===== config.mk =====
export PLATFORM = ihp-sg13g2
export DESIGN_NAME = vegeta_pu_ctrl
export DESIGN_NICKNAME = d
export VERILOG_FILES = /design/src/rtl/vegeta_pu_ctrl.sv
export SDC_FILE = /design/constraint.sdc
export NUM_CORES = 1
export LEC_CHECK = 0
export ABC_AREA = 0
export BUFFER_PORTS_ARGS = -buffer_cell sg13g2_buf_4
export CAP_MARGIN = 20
export CORE_AREA = 18 18 121 124
export CTS_CLUSTER_DIAMETER = 50
export DETAILED_ROUTE_END_ITERATION = 16
export DIE_AREA = 0 0 139 142
export PLACE_DENSITY = 0.76
export SYNTH_ARGS = -nofsm -noshare
export SYNTH_HDL_FRONTEND = slang
export SYNTH_SLANG_ARGS = --single-unit

===== constraint.sdc =====
create_clock -name clk -period 2.6 [get_ports clk]
set_input_delay 0.52 -clock clk [delete_from_list [all_inputs] [get_ports clk]]
set_output_delay 0.52 -clock clk [all_outputs]
set_load 0.005 [all_outputs]

===== src/rtl/vegeta_pu_ctrl.sv =====
// Job controller for the VEGETA PU array: loads weight tiles into a double
// buffer, streams activations per tile, overlaps the next tile's load with compute.
module vegeta_pu_ctrl #(
  parameter int N_ROWS    = 16,
  parameter int TILE_W    = 8,
  parameter int LEN_W     = 8,
  parameter int DRAIN_CYC = 20
) (
  input  logic              clk,
  input  logic              rst,
  input  logic              cmd_valid,
  output logic              cmd_ready,
  input  logic [1:0]        cmd_mode,
  input  logic [1:0]        cmd_gemm_mode,
  input  logic [TILE_W-1:0] cmd_num_tiles,
  input  logic [LEN_W-1:0]  cmd_act_len,
  input  logic              w_valid,
  output logic              w_ready,
  input  logic              a_valid,
  output logic              a_ready,
  output logic              pu_weight_transferring,
  output logic              pu_i_wb,
  output logic              pu_act_en,
  output logic [1:0]        pu_mode,
  output logic [1:0]        pu_gemm_mode,
  output logic [TILE_W-1:0] tile_idx,
  output logic              busy,
  output logic              done
);

  localparam int WC_W = $clog2(N_ROWS + 1);
  localparam int DC_W = (DRAIN_CYC > 1) ? $clog2(DRAIN_CYC) : 1;
  localparam logic [WC_W-1:0] ROWS      = WC_W'(N_ROWS);
  localparam logic [DC_W-1:0] DRAIN_END = DC_W'(DRAIN_CYC - 1);

  typedef enum logic [2:0] {
    S_IDLE, S_LOAD, S_COMPUTE, S_DRAIN, S_DONE
  } state_t;

  state_t state, state_nxt;

  logic [WC_W-1:0]   w_cnt;
  logic [LEN_W-1:0]  a_cnt;
  logic [TILE_W-1:0] num_tiles_q;
  logic [LEN_W-1:0]  act_len_q;
  logic [DC_W-1:0]   drain_cnt;
  logic              wb;

  logic has_next, preload_full, w_fire, a_fire, w_row_last, a_last;

  // Handshakes: a beat transfers on a rising edge where valid and ready are both 1;
  // ready never depends on valid, and valid may be dropped at any time.
  assign has_next     = ({1'b0, tile_idx} + {{TILE_W{1'b0}}, 1'b1}) < {1'b0, num_tiles_q};
  assign preload_full = (w_cnt == ROWS);

  always_comb begin
    w_ready = 1'b0;
    a_ready = 1'b0;
    case (state)
      S_LOAD:    w_ready = 1'b1;
      S_COMPUTE: begin
        a_ready = 1'b1;
        w_ready = has_next && !preload_full;
      end
      default: ;
    endcase
  end

  assign w_fire     = w_valid && w_ready;
  assign a_fire     = a_valid && a_ready;
  assign w_row_last = w_fire && (w_cnt == ROWS - WC_W'(1));
  assign a_last     = a_fire && (a_cnt == act_len_q - LEN_W'(1));

  always_ff @(posedge clk) begin
    if (rst) state <= S_IDLE;
    else     state <= state_nxt;
  end

  always_comb begin
    state_nxt = state;
    case (state)
      S_IDLE:
        if (cmd_valid) state_nxt = (cmd_num_tiles == '0) ? S_DONE : S_LOAD;
      S_LOAD:
        if (w_row_last) state_nxt = S_COMPUTE;
      S_COMPUTE:
        if (a_last) begin
          if (!has_next)                       state_nxt = S_DRAIN;
          else if (preload_full || w_row_last) state_nxt = S_COMPUTE;
          else                                 state_nxt = S_LOAD;
        end
      S_DRAIN:
        if (drain_cnt == DRAIN_END) state_nxt = S_DONE;
      S_DONE:
        state_nxt = S_IDLE;
      default:
        state_nxt = S_IDLE;
    endcase
  end

  always_ff @(posedge clk) begin
    if (rst) begin
      w_cnt        <= '0;
      a_cnt        <= '0;
      tile_idx     <= '0;
      num_tiles_q  <= '0;
      act_len_q    <= '0;
      drain_cnt    <= '0;
      wb           <= 1'b0;
      pu_mode      <= '0;
      pu_gemm_mode <= '0;
    end else begin
      case (state)
        S_IDLE:
          if (cmd_valid) begin
            pu_mode      <= cmd_mode;
            pu_gemm_mode <= cmd_gemm_mode;
            num_tiles_q  <= cmd_num_tiles;
            act_len_q    <= (cmd_act_len == '0) ? LEN_W'(1) : cmd_act_len;
            tile_idx     <= '0;
            w_cnt        <= '0;
            a_cnt        <= '0;
          end
        S_LOAD:
          if (w_row_last) begin
            w_cnt <= '0;
            wb    <= ~wb;
          end else if (w_fire) begin
            w_cnt <= w_cnt + WC_W'(1);
          end
        S_COMPUTE: begin
          drain_cnt <= '0;
          if (a_last) begin
            a_cnt <= '0;
            if (has_next) begin
              tile_idx <= tile_idx + TILE_W'(1);
              // A complete preload swaps buffers; a partial one is resumed in LOAD.
              if (preload_full || w_row_last) begin
                wb    <= ~wb;
                w_cnt <= '0;
              end else if (w_fire) begin
                w_cnt <= w_cnt + WC_W'(1);
              end
            end
          end else begin
            if (a_fire) a_cnt <= a_cnt + LEN_W'(1);
            if (w_fire) w_cnt <= w_cnt + WC_W'(1);
          end
        end
        S_DRAIN:
          drain_cnt <= drain_cnt + DC_W'(1);
        default: ;
      endcase
    end
  end

  assign cmd_ready              = (state == S_IDLE);
  assign busy                   = (state != S_IDLE);
  assign done                   = (state == S_DONE);
  assign pu_weight_transferring = w_fire;
  assign pu_act_en              = a_fire;
  assign pu_i_wb                = wb;

endmodule


==> results.json, run 1 <==
{
  "status": "finished, final reports clean",
  "end_kind": "output port",
  "path_max_fanout": 8,
  "avgSynthCellArea_um2": 14.79,
  "dieArea_um2": 19740,
  "hold_violations": 0,
  "fin_crit_ps": 2393,
  "ios": 45,
  "drv_slew": 0,
  "grt_usage_pct": 7.245,
  "antennaDiodeCount": 0,
  "tightest_slew_ps": 316.0,
  "numCtsBuffers": 9,
  "holdBufCountCts": 0,
  "drv_cap": 0,
  "crit_type": "reg -> out",
  "rsz0062_at_grt": "false",
  "tns_ps": 0,
  "drv_fanout": 0,
  "wire_per_inst_um": 20.25,
  "final_area_um2": 6713,
  "insertion_delay_ps": 230,
  "ys_types": 32,
  "dieHeight_um": 142,
  "synthToLayoutAreaGrowth_pct": 19.43,
  "totalPowerFinal_mw": 1.564,
  "htree_levels": 3,
  "postRouteAntennaNets": 0,
  "drt-initial-drc-count": 195,
  "synthTopCellsByArea": "dfrbpq_1 (44%), nand2_1 (7.2%), a21oi_1 (6.3%)",
  "drive_above_1_share_pct": 11.34,
  "wl_metal2_mm": 5.527,
  "final_nets": 515,
  "finClkSkew_ps": 6.191,
  "grt_pass1_vias": 2852,
  "fmax_mhz": 417.9,
  "cp.required_ps": 2080,
  "setup_viol_count_final": 0,
  "dpl_cell_area_um2": 6532,
  "placement_rows": 27,
  "dr_wl_metal4_um": 222,
  "root_buffer": "buf_4",
  "cts_tree": "built",
  "grt_first_pass_wirelength_mm": 16.75,
  "synth_seq_cells": 50,
  "synth_top_cell_by_area": "dfrbpq_1",
  "route.detailed.drc": 0,
  "wirelength_mm": 10.00,
  "syn_area_um2": 5621,
  "rr_worst_depth": 12,
  "synth_top_flop_cell": "dfrbpq_1",
  "yosysWarningCount": 1,
  "die_width_um": 139,
  "gp_congestion": 0.4873,
  "vias_per_cell": 5.690,
  "port_buffers": 44,
  "dp.cells": 477,
  "start_kind": "flop",
  "hold_depth": 2,
  "overflow": 0,
  "worstPathArrival_ps": 1870,
  "synth_cells": 380,
  "hp-class": "reg -> reg",
  "slew_headroom_pct": 87.40,
  "nWellTaps": 0,
  "hpwl_mm": 7.935,
  "powerDensity_nw_per_um2": 232.9,
  "synth_top_area_share_pct": 43.58,
  "fin_cells": 494,
  "yosys-top-cells-count": "nand2_1 (56), dfrbpq_1 (50), a21oi_1 (39)",
  "cts_buffer_depth": 2,
  "initial_utilization_pct": 53.62,
  "clk_pin_slew_ps": 50,
  "vias": 2811,
  "first_pass_iters": 4,
  "yosysMostFrequentCell": "nand2_1",
  "wl_metal3_mm": 4.253,
  "grt_max_degree": 9,
  "seq_area_frac_synth_pct": 43.58,
  "whs_ps": 304.3,
  "grt_antenna_before_repair": 0,
  "core_area_um2": 10480,
  "period_share_pct": 92.04,
  "ir_drop_mv": 2.256,
  "cts_sinks": 50,
  "p_leak_nw": 260.8
}
## flip-flops by register name, indices dropped and copies added, names as in the netlist
signal        flops
pu_mode           2
drain_cnt         5
pu_i_wb           1
pu_gemm_mode      2
act_len_q         8
num_tiles_q       8
tile_idx          8
w_cnt             5
state             3
a_cnt             8
## cells by family after synthesis
group	count (synthesis)	synth area share (%)
AND/OR/NAND/NOR	184	28.57
AO/OA/AOI/OAI	78	13.81
flip-flops	50	43.58
buffers and inverters	41	6.617
XOR/XNOR	17	4.390
multiplexers	9	2.905
other	1	0.1291
## worst paths after layout
kind                             endpoint                          from  slack (ps)
max                pu_weight_transferring      tile_idx[1]$_SDFFE_PP0P_         210
min          pu_gemm_mode[1]$_SDFFE_PP0P_  pu_gemm_mode[1]$_SDFFE_PP0P_         300
max reg2reg      tile_idx[5]$_SDFFE_PP0P_      tile_idx[1]$_SDFFE_PP0P_         480
min reg2reg  pu_gemm_mode[1]$_SDFFE_PP0P_  pu_gemm_mode[1]$_SDFFE_PP0P_         300
## final cells by class
type | count | area [µm²]
fill | 586 | 3770
clock buffer | 9 | 130.6
multi-input combinational | 288 | 2796
tie | 50 | 362.9
clock inverter | 6 | 32.66
sequential | 50 | 2449
timing repair buffer | 70 | 827.4
inverter | 21 | 114.3
## metal layers
metal,track usage (%),part of all wire [%],vias to the layer above
Metal3,10.60,43,43
Metal2,19.45,55,1252
Metal1,-,-,1516
Metal4,0.1943,2.2,0
Metal5,0,0,-
## worst max-delay path, cell delays in order (launching register included)
cell	delay, ps
dfrbpq_1	260
and4_1	200
buf_1	170
nand4_1	150
o21ai_1	160
a221oi_1	70
a221oi_1	230
o21ai_1	190
and2_1	130
buf_4	80
## metrics by stage
step                      util [%]  setup slack (ps)
after CTS                    63.86             148.1
after detailed placement     62.31             430.4
final                        64.04             207.0
after floorplan                  -             558.6
after global placement       62.31             508.0
after global routing         64.04            0.8225
## where the power goes
part           internal [mW]  switching, mW  total (mW)
logic                 0.0784         0.0895       0.168
clock network          0.135          0.176       0.311
registers               1.07         0.0162        1.08
total                   1.28          0.282        1.56
## cells in the final DEF (no fill, tap or decap), drive strengths merged, types with 9 or more instances in the layout
cell type,n
nand3,14
a21oi,39
nor3,12
nor2,35
nand2b,9
nand2,56
o21ai,21
buf,79
tiehi,50
inv,27
xnor2,11
and2,13
nor2b,11
dfrbpq,50
mux2,9
## what timing repair did
| item | in CTS | in global routing |
|---|---|---|
| endpoints found under the setup margin | 0 | 1 |
| hold endpoints to repair | 0 | 0 |
| setup buffers | 0 | 2 |
| resized for setup | 0 | 1 |
Power figures use the tool's default switching activity.
==> inputs of run 2 (changes only) <==
--- a/config.mk
+++ b/config.mk
@@ -8,11 +8,10 @@
 export ABC_AREA = 0
 export BUFFER_PORTS_ARGS = -buffer_cell sg13g2_buf_4
 export CAP_MARGIN = 20
-export CORE_AREA = 18 18 121 124
+export CORE_AREA = 18 18 146 149
 export CTS_CLUSTER_DIAMETER = 50
 export DETAILED_ROUTE_END_ITERATION = 16
-export DIE_AREA = 0 0 139 142
-export PLACE_DENSITY = 0.76
+export DIE_AREA = 0 0 164 167
 export SYNTH_ARGS = -nofsm -noshare
 export SYNTH_HDL_FRONTEND = slang
 export SYNTH_SLANG_ARGS = --single-unit
==> results.json, run 2 (synthesis gave the netlist of run 1 again) <==
{
  "status": "finished, final reports clean",
  "core_area_um2": 16410,
  "vias": 2798,
  "overflow": 0,
  "fin_crit_ps": 2396,
  "drive_above_1_share_pct": 11.59,
  "wl_metal2_mm": 5.299,
  "antennaDiodeCount": 0,
  "crit_path_top_delay_cell": "dfrbpq_1",
  "power.internal_mw": 1.282,
  "hpwl_mm": 8.374,
  "pwr-share-seq_pct": 69.2,
  "layout_common_cells": "nand2_1 (55), buf_4 (53), dfrbpq_1 (50), tiehi (50), a21oi_1 (39)",
  "cpMostUsedCell": "a221oi_1",
  "drv_fanout": 0,
  "cts_buffer_depth": 2,
  "root_buffer": "buf_4",
  "path_max_fanout": 8,
  "p_clk_share_pct": 20.0,
  "hold_violations": 0,
  "placement_rows": 34,
  "end_kind": "output port",
  "nFillCells": 1035,
  "final_area_um2": 6701,
  "multi_input_area_um2": 2796,
  "route.detailed.drc": 0,
  "insertion_delay_ps": 240,
  "synthToLayoutAreaGrowth_pct": 19.21,
  "tightest_slew_ps": 427.8,
  "drv_slew": 0,
  "finClkSkew_ps": 5.882,
  "final_nets": 513,
  "worstPathArrival_ps": 1880,
  "crit_type": "reg -> out",
  "first_pass_iters": 4,
  "fmax_mhz": 417.4,
  "powerDensity_nw_per_um2": 234.1,
  "p_leak_nw": 631.3,
  "grt_pass1_vias": 2843,
  "tns_ps": 0,
  "port_buffers": 44,
  "cts_sinks": 50,
  "slew_headroom_pct": 82.94,
  "wire_per_inst_um": 21.25,
  "dieArea_um2": 27390,
  "drt-initial-drc-count": 179,
  "numCtsBuffers": 9,
  "regArea_um2": 2449,
  "postRouteAntennaNets": 0,
  "switching_share_pct": 18.20,
  "vias_per_cell": 5.687,
  "period_share_pct": 92.14,
  "gp_congestion": 0.4981,
  "nWellTaps": 0,
  "holdBufCountCts": 0,
  "p_comb_share_pct": 10.8,
  "grt_first_pass_wirelength_mm": 17.20,
  "hp-class": "reg -> reg",
  "setup_viol_count_final": 0,
  "grt_max_degree": 9,
  "htree_levels": 3,
  "ios": 45,
  "cp.required_ps": 2080,
  "critPathMaxStageDelay_ps": 260,
  "dpl_cell_area_um2": 6525,
  "cts_tree": "built",
  "grt_antenna_before_repair": 0,
  "path_cells": "and4_1 -> nand3_1 -> xnor2_1 -> a221oi_1 -> a221oi_1 -> buf_2 -> o21ai_1 -> and2_1 -> buf_4",
  "die_width_um": 164,
  "rsz0062_at_grt": "false",
  "wl_metal3_mm": 4.780,
  "ir_drop_mv": 2.925,
  "layout_commonest_cell": "nand2_1",
  "power.switching_uw": 285.5,
  "dr_wl_metal4_um": 367,
  "start_kind": "flop",
  "wirelength_mm": 10.45,
  "clk_pin_slew_ps": 50,
  "drv_cap": 0,
  "dieHeight_um": 167,
  "initial_utilization_pct": 34.25,
  "grt_usage_pct": 5.392
}
==> run 2: final cells by class <==
cell class	instances	share of cell area [%]
clock inverters	6	0.4874
inverters	21	1.706
flip-flops and latches	50	36.56
tie cells	50	5.416
multi-input cells	288	41.73
repair buffers	68	12.16
clock buffers	9	1.950
==> run 2: power groups by stage <==
stage	Combinational [mW]	Sequential, mW	Clock, mW
2_1_floorplan	0.109	1.09	0
3_3_place_gp	0.166	1.10	0
3_5_place_dp	0.167	1.10	0
4_1_cts	0.168	1.09	0.327
5_1_grt	0.190	1.09	0.356
6_report	0.169	1.09	0.314
==> run 2: stage by stage <==
step / power (mW) / worst slack (ps) / hold WS (ps) / cells / util (%)
3_3_place_gp: 1.266 / 517.4 / 289.5 / 476 / 39.76
5_1_grt: 1.633 / 17.68 / 332.8 / 492 / 40.83
6_report: 1.568 / 204.3 / 308.8 / 492 / 40.83
3_5_place_dp: 1.268 / 424.1 / 298.9 / 476 / 39.76
2_1_floorplan: 1.203 / 558.6 / 277.6 / 429 / -
4_1_cts: 1.580 / 143.7 / 313.7 / 491 / 40.76
==> run 2: worst paths after layout <==
| check | startpoint | to | slack [ps] | depth (start not counted) |
|---|---|---|---|---|
| worst max register to register | tile_idx[1]$_SDFFE_PP0P_ | tile_idx[6]$_SDFFE_PP0P_ | 550 | 12 |
| worst min-delay path | pu_gemm_mode[0]$_SDFFE_PP0P_ | pu_gemm_mode[0]$_SDFFE_PP0P_ | 310 | 2 |
| worst min register to register | pu_gemm_mode[0]$_SDFFE_PP0P_ | pu_gemm_mode[0]$_SDFFE_PP0P_ | 310 | 2 |
| worst max-delay path | tile_idx[1]$_SDFFE_PP0P_ | pu_weight_transferring | 200 | 9 |
==> run 2: worst max-delay path: cells and delay by family (launching register included) <==
kind,cells,cell delay (ps)
AOI/OAI and AO/OA,3,440
xor gates and xnor gates,1,170
DFF,1,260
buffers and inverters,2,200
and+or+nand+nor,3,580
==> run 2: layer usage <==
layer,part of all wire [%],GRT usage [%]
Metal2,51,13.11
Metal3,46,8.713
Metal4,3.5,0.1793
Metal5,0.057,0
==> run 2: timing repair <==
action                                  in CTS  in global routing
endpoints found under the setup margin       0                  1
gates resized for setup                      0                  1
setup buffers                                0                  1
==> inputs of run 3 (changes only) <==
--- a/config.mk
+++ b/config.mk
@@ -8,10 +8,11 @@
 export ABC_AREA = 0
 export BUFFER_PORTS_ARGS = -buffer_cell sg13g2_buf_4
 export CAP_MARGIN = 20
-export CORE_AREA = 18 18 146 149
+export CORE_AREA = 18 18 126 129
 export CTS_CLUSTER_DIAMETER = 50
 export DETAILED_ROUTE_END_ITERATION = 16
-export DIE_AREA = 0 0 164 167
+export DIE_AREA = 0 0 144 147
+export PLACE_DENSITY = 0.7
 export SYNTH_ARGS = -nofsm -noshare
 export SYNTH_HDL_FRONTEND = slang
 export SYNTH_SLANG_ARGS = --single-unit
==> constraint.sdc (replaced) <==
create_clock -name clk -period 3.07 [get_ports clk]
set_input_delay 0.614 -clock clk [delete_from_list [all_inputs] [get_ports clk]]
set_output_delay 0.614 -clock clk [all_outputs]
set_load 0.005 [all_outputs]
==> results.json, run 3 (synthesis gave the netlist of run 1 again) <==
{
  "first_pass_iters": 5,
  "cts_buffer_depth": 2,
  "nWellTaps": 0,
  "finClkSkew_ps": 7.944,
  "grt_max_degree": 9,
  "antennaDiodeCount": 0,
  "postRouteAntennaNets": 0,
  "switching_share_pct": 18.21,
  "dieHeight_um": 147,
  "wire_per_inst_um": 21.24,
  "worstPathArrival_ps": 2010,
  "p_clk_share_pct": 19.9,
  "grt_pass1_vias": 2790,
  "clk_pin_slew_ps": 50,
  "cts_setup_buffers": 0,
  "wirelength_mm": 10.43,
  "drt-initial-drc-count": 197,
  "period_share_pct": 85.38,
  "rsz0062_at_grt": "false",
  "vias_per_cell": 5.774,
  "dieArea_um2": 21170,
  "ir_drop_mv": 2.248,
  "root_buffer": "buf_4",
  "whs_ps": 304.7,
  "p_comb_share_pct": 10.8,
  "grt_first_pass_wirelength_mm": 17.45,
  "gp_congestion": 0.4897,
  "cts_resized": 0,
  "power.switching_uw": 241.6,
  "powerDensity_nw_per_um2": 198.3,
  "tns_ps": 0,
  "tightest_slew_ps": 435.4,
  "drive_above_1_share_pct": 11.20,
  "layout_common_cells": "nand2_1 (56), buf_4 (53), dfrbpq_1 (50), tiehi (50), a21oi_1 (39)",
  "core_area_um2": 11790,
  "die_width_um": 144,
  "status": "finished, final reports clean",
  "numCtsBuffers": 9,
  "fmax_mhz": 381.5,
  "drv_fanout": 0,
  "holdBufCountCts": 0,
  "synthToLayoutAreaGrowth_pct": 18.98,
  "insertion_delay_ps": 240,
  "fin_crit_ps": 2621,
  "p_leak_nw": 343.9,
  "hpwl_mm": 8.294,
  "htree_levels": 3,
  "final_nets": 512,
  "hold_violations": 0,
  "vias": 2835,
  "route.detailed.drc": 0,
  "drv_cap": 0,
  "cts_tree": "built",
  "start_kind": "flop",
  "ios": 45,
  "pwr-share-seq_pct": 69.3,
  "end_kind": "output port",
  "placement_rows": 29,
  "overflow": 0,
  "layout_commonest_cell": "nand2_1",
  "cts_sinks": 50,
  "crit_type": "reg -> out",
  "hp-class": "reg -> reg",
  "grt_usage_pct": 7.028,
  "slew_headroom_pct": 82.64,
  "setup_viol_count_final": 0,
  "path_max_fanout": 8,
  "grt_antenna_before_repair": 0,
  "initial_utilization_pct": 47.69,
  "power.internal_mw": 1.084,
  "cp.required_ps": 2460,
  "port_buffers": 44,
  "drv_slew": 0
}
## run 3: cell count changes in the layout (fill, tap and decap cells not counted), sizes merged
| cell | before | now |
|---|---|---|
| buf | 77 | 76 |
## run 3: cell type report
type	instances	area, µm²
sequential	50	2449
fill	675	5098
tie	50	362.9
clock inverter	6	32.66
clock buffer	9	130.6
timing repair buffer	67	805.6
inverter	21	114.3
multi-input combinational	288	2792
## run 3: final timing paths
path / startpoint / slack, ps / end / cells past startpoint
max: tile_idx[1]$_SDFFE_PP0P_ / 450 / pu_weight_transferring / 10
min: pu_mode[0]$_SDFFE_PP0P_ / 300 / pu_mode[0]$_SDFFE_PP0P_ / 2
max reg2reg: tile_idx[1]$_SDFFE_PP0P_ / 950 / w_cnt[1]$_SDFFE_PP0P_ / 11
min reg2reg: pu_mode[0]$_SDFFE_PP0P_ / 300 / pu_mode[0]$_SDFFE_PP0P_ / 2
## run 3: critical path, cell delays in order (launching register included)
cell      delay (ps)
dfrbpq_1         270
and4_1           200
buf_1            170
nand2_1          160
xnor2_1          130
a221oi_1         150
a221oi_1         100
buf_1            160
o21ai_1          180
and2_1           150
buf_4             90
## run 3: per-layer routing
layer	share of wire [%]	track usage [%]	routed length (µm)
Metal2	57	20.06	5921
Metal3	40	9.492	4134
Metal4	3.6	0.06658	372
Metal5	0	0	0
## run 3: power groups by stage
| stage | Combinational (mW) | Clock [mW] | Sequential [mW] |
|---|---|---|---|
| 2_1_floorplan | 0.0922 | 0 | 0.927 |
| 3_3_place_gp | 0.139 | 0 | 0.932 |
| 3_5_place_dp | 0.142 | 0 | 0.932 |
| 4_1_cts | 0.143 | 0.275 | 0.919 |
| 5_1_grt | 0.160 | 0.301 | 0.920 |
| 6_report | 0.143 | 0.264 | 0.920 |
## run 3: metrics by stage
| step | power (mW) | instance area (µm²) | setup slack [ps] | instances | utilization (%) |
|---|---|---|---|---|---|
| after floorplan | 1.019 | 5977 | 934.6 | 429 | - |
| after global placement | 1.071 | 6525 | 793.9 | 476 | 55.36 |
| after detailed placement | 1.075 | 6525 | 738.6 | 476 | 55.36 |
| after CTS | 1.337 | 6688 | 454.0 | 491 | 56.74 |
| after global routing | 1.381 | 6688 | 280.6 | 491 | 56.74 |
| final | 1.326 | 6688 | 448.7 | 491 | 56.74 |
